## src/rtl/shift_pkg.sv

```systemverilog
// Shared types and sizes for the sequential right shifter.
package shift_pkg;

    localparam int DATA_W = 16;
    localparam int CNT_W  = 4;

    typedef enum logic [1:0] {
        IDLE  = 2'd0,
        SHIFT = 2'd1,
        DONE  = 2'd2
    } state_t;

endpackage : shift_pkg

```

## src/rtl/right_shift_seq.sv

```systemverilog
// Sequential right shifter: one bit per clock, logical or arithmetic fill,
// result and last shifted-out bit held until the next completion.
//
// state | meaning
// IDLE  | waiting for start; operands captured on the accepting edge
// SHIFT | shifting one bit per edge until the count reaches zero
// DONE  | result valid, done pulse for one cycle, then back to IDLE
module right_shift_seq
    import shift_pkg::*;
#(
    parameter int WIDTH = DATA_W
) (
    input  logic             clk,
    input  logic             clr_n,
    input  logic             start,
    input  logic [WIDTH-1:0] a,
    input  logic [CNT_W-1:0] amt,
    input  logic             arith,
    output logic [WIDTH-1:0] y,
    output logic             cout,
    output logic             busy,
    output logic             done
);

    state_t             state_q, state_d;
    logic [WIDTH-1:0]   work_q, work_d;
    logic [CNT_W-1:0]   cnt_q, cnt_d;
    logic               fill_q, fill_d;
    logic               sout_q, sout_d;
    logic [WIDTH-1:0]   y_q, y_d;
    logic               cout_q, cout_d;

    always_ff @(posedge clk or negedge clr_n) begin
        if (!clr_n) begin
            state_q <= IDLE;
        end else begin
            state_q <= state_d;
        end
    end

    always_comb begin
        state_d = state_q;
        case (state_q)
            IDLE:    if (start) state_d = SHIFT;
            SHIFT:   if (cnt_q == '0) state_d = DONE;
            DONE:    state_d = IDLE;
            default: state_d = IDLE;
        endcase
    end

    always_comb begin
        busy = (state_q != IDLE);
        done = (state_q == DONE);
    end

    // Datapath is kept apart from the next-state logic; it only looks at state_q.
    always_comb begin
        work_d = work_q;
        cnt_d  = cnt_q;
        fill_d = fill_q;
        sout_d = sout_q;
        y_d    = y_q;
        cout_d = cout_q;
        case (state_q)
            IDLE: begin
                if (start) begin
                    work_d = a;
                    cnt_d  = amt;
                    fill_d = arith & a[WIDTH-1];
                    sout_d = 1'b0;
                end
            end
            SHIFT: begin
                if (cnt_q != '0) begin
                    work_d = {fill_q, work_q[WIDTH-1:1]};
                    sout_d = work_q[0];
                    cnt_d  = cnt_q - CNT_W'(1);
                end else begin
                    y_d    = work_q;
                    cout_d = sout_q;
                end
            end
            default: ;
        endcase
    end

    always_ff @(posedge clk or negedge clr_n) begin
        if (!clr_n) begin
            work_q <= '0;
            cnt_q  <= '0;
            fill_q <= 1'b0;
            sout_q <= 1'b0;
            y_q    <= '0;
            cout_q <= 1'b0;
        end else begin
            work_q <= work_d;
            cnt_q  <= cnt_d;
            fill_q <= fill_d;
            sout_q <= sout_d;
            y_q    <= y_d;
            cout_q <= cout_d;
        end
    end

    assign y    = y_q;
    assign cout = cout_q;

endmodule : right_shift_seq

```

## config.mk

```make
export PLATFORM = asap7
export DESIGN_NAME = right_shift_seq
export DESIGN_NICKNAME = d
export VERILOG_FILES = /design/src/rtl/shift_pkg.sv /design/src/rtl/right_shift_seq.sv
export SDC_FILE = /design/constraint.sdc
export NUM_CORES = 1
export LEC_CHECK = 0
export ABC_AREA = 1
export BUFFER_PORTS_ARGS = -buffer_cell BUFx2_ASAP7_75t_R
export CAP_MARGIN = 10
export CORE_MARGIN = 1
export CORE_UTILIZATION = 55
export CORNER = TC
export CTS_CLUSTER_SIZE = 16
export DETAILED_ROUTE_END_ITERATION = 8
export GPL_TIMING_DRIVEN = 0
export PLACE_DENSITY = 0.79
export REMOVE_ABC_BUFFERS = 1
export SYNTH_ARGS = -nofsm -noshare
export SYNTH_HDL_FRONTEND = slang
export SYNTH_SLANG_ARGS = --single-unit
```

## constraint.sdc

```tcl
# times in ps, capacitances in fF
create_clock -name clk -period 650 [get_ports clk]
set_clock_uncertainty 5 [all_clocks]
set_input_delay 65 -clock clk [delete_from_list [all_inputs] [get_ports clk]]
set_output_delay 65 -clock clk [all_outputs]
set_load 5 [all_outputs]
```

After elaboration in Yosys (flattened, before gate mapping):

Cells that the tools add are included.

* register bits: 41
* input bits: 24
* word-level logic and storage cells: 36

* $add $sub $neg: 1
* eq/ne operators: 5
* multiplexer cells: 12
* bitwise gates (word level): 2
* reduce and logical (&&, ||, !) cells: 9

Operators by type and width (number)
* 16-bit two-way mux: 2
* 16-bit case mux with 2 select lines: 1
* 4-bit two-way mux: 2
* 4-bit case mux with 2 select lines: 1
* 2-bit != test (second input constant): 3
* 2-bit AND reduction: 3
* 4-bit logical NOT: 1
* 2-bit two-way mux: 2
* 2-bit case mux with 2 select lines: 1
* 2-bit nonzero test: 2
* 4-bit nonzero test: 1
* 4-bit by 1-bit subtractor with 4-bit output (second input constant): 1
* 3-bit AND reduction: 1
* 2-bit by 1-bit == test with 1-bit output (second input constant): 1
* 2-bit == test (second input constant): 1
* 2-bit logical NOT: 1
* 1-bit two-way mux: 2
* 1-bit case mux with 2 select lines: 1
* 1-bit bitwise AND: 1
* 1-bit NOT: 1

Longest topological paths before layout:

Gate-level depths: netlist (run 1).

* word-level depth: 3
* gate-level depth with buffers: 7
* mapped depth without buffers: 5

Least setup slack after synthesis (run 1):

Ideal clock, no wire load.

* path kind: reg-to-reg
* start: register state_q[1]
* end: register y_q[12] (netlist: y[12])
* data arrival time: 210.0 ps
* slack: 407.1 ps
* stages on the path, launching flop included: 8
* path buffers: 2
* cell sequence: DFFASRHQNx1 -> INVx2 -> NOR2x2 -> BUFx6f -> NAND2x2 -> BUFx6f -> NAND2x1 -> OAI21x1

* word-level cells in the longest chain between the ends: 2

Ends and longest elaborated chain
* start: declaration: line right_shift_seq.sv:25 `state_t state_q, state_d;`
* start signal: assignment: line right_shift_seq.sv:37 `state_q <= state_d;`
* 2-bit by 1-bit == test with 1-bit output: line right_shift_seq.sv:64 `case (state_q)`
* 2-bit AND reduction (no source line)
* end signal: assignment: line right_shift_seq.sv:100 `y_q <= y_d;`
* end: declaration: line right_shift_seq.sv:30 `logic [WIDTH-1:0] y_q, y_d;`

Every way passes these cells.
A chain may end at the register's enable or synchronous reset.

Final worst setup path (run 1):

* start: register state_q[1]
* end: register work_q[11]

* word-level cells in the longest chain between the ends: 3
* elaborated cells between the ends (all ways): 7

Ends and longest elaborated chain
* 2-bit by 1-bit == test with 1-bit output or 2-bit logical NOT (tied branches): line right_shift_seq.sv:64
* 2-bit != test (no source line) or 2-bit nonzero test (tied branches)
* 3-bit AND reduction (no source line)
* end signal: assignment: line right_shift_seq.sv:96 `work_q <= work_d;`
* end: declaration: line right_shift_seq.sv:26 `logic [WIDTH-1:0] work_q, work_d;`

Several ways; a longest one is shown, not always the timed one.

==> results of run 1 <==
## per-layer routing
layer | part of all wire [%] | vias up | global-route usage [%]
M1 | - | 845 | -
M2 | 37 | 1142 | 15.2
M3 | 48 | 119 | 13.1
M4 | 11 | 26 | 3.06
M5 | 3.9 | 0 | 2.59
M6 | 0 | 0 | 0
M7 | 0 | - | 0
## per-stage QoR
stage / setup slack (ps) / area [um2] / hold WS, ps / utilization, % / total power [uW]
finish: 169 / 40.1 / 21.9 / 65.0 / 484
global route: 157 / 40.1 / 19.8 / 65.0 / 504
CTS: 174 / 40.1 / 20.3 / 65.0 / 487
detailed placement: 179 / 39.3 / 51.4 / 63.6 / 442
global placement: 181 / 39.3 / 50.5 / 63.6 / 438
floorplan: 227 / 34.5 / 38.8 / - / 398
## cell type report
class	count	area share, %
Inverter	45	5.02
Multi-Input combinational cell	136	37.8
Timing Repair Buffer	42	7.63
Sequential cell	41	38.7
Clock buffer	8	2.11
Tie cell	41	4.47
Tap cell	58	4.22
## registers in the layout, summed over array words and instances (netlist names)
name / flops
sout_q: 1
cnt_q: 4
fill_q: 1
cout: 1
y: 16
state_q: 2
work_q: 16
## report_power, final
part	switching (uW)	leakage, uW	internal, uW
Combinational	184	0.0150	98.7
Sequential	30.7	0.00693	125
Clock	23.8	0.00102	22.2
Total	238	0.0230	246
## Yosys cell counts
library cell and instances:
OA21x2 1, AND2x2 2, BUFx2 1, BUFx4f 3, AO21x1 19, NOR2x2 1
AND2x4 1, OAI21x1 41, INVx1 42, TIEHIx1 1, NOR2x1 19, AOI21x1 3
XOR2x2 1, INVx2 3, BUFx3 5, NAND3x1 22, NAND2x1 23, DFFASRHQNx1 41
BUFx6f 4, NAND2x2 3, BUFx12f 2
## critical path, delay by kind of cell, from the launching register on
family                 cells  cell delay (ps)
AOI/OAI and AO/OA          2              178
and+or+nand+nor            2              161
DFF                        1               83
buffers and inverters      1               17
## worst max path at each step
stage	startpoint	end	slack [ps]	cells past startpoint
after floorplan	state_q[1]	cnt_q[0]	227	5
after global placement	state_q[1]	work_q[4]	181	5
after detailed placement	state_q[1]	work_q[11]	179	5
after CTS	state_q[1]	work_q[8]	174	5
after global routing	state_q[1]	work_q[11]	157	5
final	state_q[1]	work_q[11]	169	5
## kinds of logic (layout without fill, tap and decap cells)
logic type / count (synthesis) / in the layout / share of synthesized area [%]
AO/OA/AOI/OAI: 64 / 64 / 19.9
other: 1 / 41 / 0.126
XOR/XNOR: 1 / 1 / 0.462
buffers and inverters: 60 / 95 / 11.5
flip-flops: 41 / 41 / 44.8
AND/OR/NAND/NOR: 71 / 71 / 23.3
==> impl_results.md, run 1 <==
- VDD IR-drop max: between 3 and 4 mV
- Initial Util: 56.3%
- Clock Tree Buf Depth: 2
- CP max-delay cell: OAI21x1
- CP startpoint kind: register
- Max cap viols: 0
- Aggregate global routing overflow: 0
- Critical path, cell by cell: INVx2 -> NOR2x2 -> OAI21x1 -> AND2x4 -> OAI21x1
- Max incr delay on CP: ~150 ps
- Area contributors post-synth: DFFASRHQNx1, OAI21x1, NAND3x1
- Vias: 2132
- Crit path time final: slightly below 500 ps
- Post-Synthesis Cells: 238
- Syn_area_per_cell: 0.146 um2
- Min-Delay Startpoint: arith
- Clock insertion delay at the later pin of the skew report: between 50 and 60 ps
- Num rows: 29
- Worst Path Max Fanout: 38
- R2R depth: 5
- Area Overhead vs Synth: 15.5%
- Area of the core: roughly 62 um2
- Die W: about 9.9 um
- Layout cell share with drive strength beyond 1: 19.8%
- Number of I/O port buffers: 42
- Power per cell area: 12100 nW/um2
- Hold Buf Count CTS: 0
- Final Max Slew Viols: 0
- Setup tns final: 0 ps
- Finished Layout Cells: 371
- GRT Total Usage: 6.89%
- Leakage: 0.0230 uW
- M3 wire len: 249 um
- Netlist cell types: 21
- Crit path arrival time: 511 ps
- Required time worst endpoint: between 600 and 700 ps
- Area of the multi-input gates: 15.2 um2
- Die Ht: 9.95 um
- I/O pin cnt: between 40 and 50
- Share of the yosys chip area belonging to registers: 44.8%
- DR WL M4: between 50 and 60 um
- Status: finished, final reports clean
- Final setup violation count: 0
- Clock buffer count from CTS: 5
- RD Place Congestion: 0.525
- DP HPWL: between 300 and 400 um
- Most frequent cells in the layout: BUFx2, INVx1, OAI21x1, DFFASRHQNx1, TIEHIx1
- Router iterations before antenna repair: 3
- WL M2: 190 um
- DRC Markers: 0
- Share of the synthesized area in the top cell type: 44.8%
- Worst Setup End Kind: register
- Hold Path End: fill_q
- Antenna-violating nets left: 0
- Post-CTS Resized: 0
- Reg-to-reg slack, setup: ~170 ps
- CTS root buf: BUFx2
- Dpl cells: 363
- CP most frequent cell: OAI21x1
- CTS tree: done
- Min-Delay Path Depth: 3
- DR vias/cell: 5.75
- Largest area contributor in the netlist: DFFASRHQNx1
- Fillers: 346
- Final net count: about 340
- Maximum number of pins on one net before global-route repair: 42
- Setup CP Type: reg -> reg
- Fmax: 2080 MHz
- Actual slew at the worst max-slew pin: 307 ps
- Drt wl/cell: 1.40 um
- Hold Crit Class: in -> reg
- Die ar.: ~100 um2
- Clk slew on worst S/H paths: approximately 36 ps
- Tcrit/Tclk final: between 70% and 80%
- Reg2Reg Launch Point: state_q[1]
- # diodes: 0
- RSZ-0062 raised after global routing: no
- CTS sink cnt: 41
- Slew headroom: under 10%
- Setup Fix Bufs, Post-CTS: 0
- 1st-iter DRT viols: 51
- Reg area: 15.5 um2
- CTS H-tree lvls: 2
- First-pass GRT wire length: 884 um
- Vias in the first global route: 2030
- Commonest non-fill, non-tap cell in the layout: BUFx2
- Reg2reg end: work_q[11]
- YS warnings: 1
- Final hold vios: 0
- Final wirelength: between 500 and 600 um
- Netlist Area Pre-Place: 34.7 um2
- Number of synthesized register bits: just over 40
Note: power is estimated with default switching activity, not from simulation.
==> run 2: changes to the inputs <==
- clock period: 650 -> 480 ps (I/O delays scaled with it)
==> run 2 against run 1 <==
  * Wire length up 1.2%
  * Fmax increased by 15%
  * Sequential cell count unchanged
  * Register-to-register slack got worse by 110 ps
  * Combinational power rose by 35%
  * Final cell count grew 0.27%
==> impl_results.md, run 2 (synthesis results as in run 1) <==
- Dpl cells: 363 (unchanged)
- Final hold vios: 0 (unchanged)
- Fillers: 345 (was 346)
- Internal power: 331 uW (was 246 uW)
- Status: finished, final reports clean (unchanged)
- Layout cell share with drive strength beyond 1: 19.7% (was 19.8%)
- I/O pin cnt: 43 (unchanged)
- Actual slew at the worst max-slew pin: 300 ps (was 307 ps)
- Antenna-violating nets left: 0 (unchanged)
- DRC Markers: 0 (unchanged)
- Drt wl/cell: 1.41 um (was 1.40 um)
- GRT Total Usage: 6.89% (unchanged)
- Setup tns final: 0 ps (unchanged)
- Die ar.: 98.9 um2 (unchanged)
- Worst Setup End Kind: register (unchanged)
- Initial Util: 56.3% (unchanged)
- Vias in the first global route: 2030 (unchanged)
- Crit path time final: 418 ps (was 481 ps)
- CTS root buf: BUFx2 (unchanged)
- Post-CTS Resized: 0 (unchanged)
- Finished Layout Cells: 372 (was 371)
- Final net count: 337 (was 336)
- Power per cell area: 16300 nW/um2 (was 12100 nW/um2)
- First-pass GRT wire length: 884 um (unchanged)
- Max cap viols: 0 (unchanged)
- Required time worst endpoint: 509 ps (was 679 ps)
- CTS sink cnt: 41 (unchanged)
- 1st-iter DRT viols: 45 (was 51)
- Area of the multi-input gates: 15.3 um2 (was 15.2 um2)
- Clock share of power: 9.5% (about the same)
- Final wirelength: 524 um (was 518 um)
- Maximum number of pins on one net before global-route repair: 42 (unchanged)
- Die Ht: 9.95 um (unchanged)
- Crit path arrival time: 447 ps (was 511 ps)
- RD Place Congestion: 0.525 (unchanged)
- Aggregate global routing overflow: 0 (unchanged)
- Hold Crit Class: in -> reg (unchanged)
- Hold Buf Count CTS: 0 (unchanged)
- Tcrit/Tclk final: 87.1% (was 74.1%)
- Leakage: 0.0231 uW (was 0.0230 uW)
- Commonest non-fill, non-tap cell in the layout: BUFx2 (unchanged)
- Slew headroom: 6.12% (was 3.98%)
- Clk slew on worst S/H paths: 36 ps (about the same)
- Area of the core: 61.7 um2 (unchanged)
- Area Overhead vs Synth: 15.8% (was 15.5%)
- Total net switching power: 326 uW (was 238 uW)
- Clock Tree Buf Depth: 2 (unchanged)
- Setup CP Type: reg -> reg (unchanged)
- # diodes: 0 (unchanged)
- Sw Share: 49.6% (was 49.2%)
- Logic pwr share: 58.4% (about the same)
- DP HPWL: 342 um (unchanged)
- Worst Path Max Fanout: 39 (was 38)
- DR vias/cell: 5.76 (was 5.75)
- RSZ-0062 raised after global routing: no (unchanged)
- VDD IR-drop max: 3.67 mV (was 3.09 mV)
- Router iterations before antenna repair: 2 (was 3)
- Final setup violation count: 0 (unchanged)
- Clock buffer count from CTS: 5 (unchanged)
- Reg area: 15.5 um2 (unchanged)
- CP startpoint kind: register (unchanged)
- Sequential Power Share: 32.1% (about the same)
- Fmax: 2390 MHz (was 2080 MHz)
- Number of I/O port buffers: 42 (unchanged)
- CTS tree: done (unchanged)
- Clock insertion delay at the later pin of the skew report: 54 ps (was 53 ps)
- Vias: 2143 (was 2132)
- CTS H-tree lvls: 2 (unchanged)
- Final Max Slew Viols: 0 (unchanged)
- Num rows: 29 (unchanged)
- Most frequent cells in the layout: BUFx2, INVx1, OAI21x1 (was BUFx2, INVx1, OAI21x1, DFFASRHQNx1, TIEHIx1)
- Die W: 9.95 um (unchanged)
- Setup Fix Bufs, Post-CTS: 0 (unchanged)
==> run 2: changes by cell type in the layout (fill, tap and decap cells not counted) <==
cell and delta:
OAI21x1 +1
==> run 2: power groups by stage <==
stage | clock (uW) | sequential (uW) | combinational (uW)
after floorplan | 0 | 210 | 329
after global placement | 0 | 214 | 380
after detailed placement | 0 | 214 | 384
after CTS | 63.3 | 211 | 386
after global routing | 66.0 | 215 | 403
final | 62.5 | 211 | 383
==> run 2: stage by stage <==
step / total power (uW) / hold WS (ps) / instance area (um2) / utilization (%) / setup slack (ps)
2_1_floorplan: 539 / 21.8 / 34.5 / - / 57.0
3_3_place_gp: 594 / 50.5 / 39.3 / 63.6 / 11.4
3_5_place_dp: 598 / 51.4 / 39.3 / 63.6 / 8.92
4_1_cts: 660 / 3.28 / 40.1 / 65.0 / 3.62
5_1_grt: 684 / 2.83 / 40.2 / 65.2 / 44.4
6_report: 657 / 4.90 / 40.2 / 65.2 / 61.9
==> run 2: per-layer routing <==
| metal | vias to the layer above | GRT usage [%] | part of all wire (%) | wire length, um |
|---|---|---|---|---|
| M1 | 849 | - | - | - |
| M2 | 1148 | 15.2 | 37 | 196 |
| M3 | 118 | 13.1 | 48 | 251 |
| M4 | 28 | 3.06 | 10 | 54 |
| M5 | 0 | 2.59 | 4.0 | 21 |
| M6 | 0 | 0 | 0 | 0 |
| M7 | - | 0 | 0 | 0 |
==> run 2: final timing paths <==
path | startpoint | endpoint | slack (ps) | depth (start not counted)
min in group asynchronous | clr_n | y[12] | 11 | 1
setup / recovery | state_q[1] | work_q[4] | 62 | 5
hold / removal | arith | fill_q | 5 | 3
setup reg to reg | state_q[1] | work_q[4] | 62 | 5
hold reg to reg | work_q[0] | y[0] | 49 | 1
max in group asynchronous | clr_n | cnt_q[2] | 407 | 1
==> run 2: area by class of cell <==
cell class / count / area share [%]
Clock buffer: 8 / 2.10
Inverter: 45 / 5.00
Timing Repair Buffer: 42 / 7.61
Sequential cell: 41 / 38.6
Tie cell: 41 / 4.46
Multi-Input combinational cell: 137 / 38.0
Tap cell: 58 / 4.20
==> run 2: critical path, cell delays in order, from the launching register on <==
cell and delay [ps]:
DFFASRHQNx1 83, INVx2 17, NOR2x2 81, OAI21x1 108, AND2x4 71, OAI21x1 23
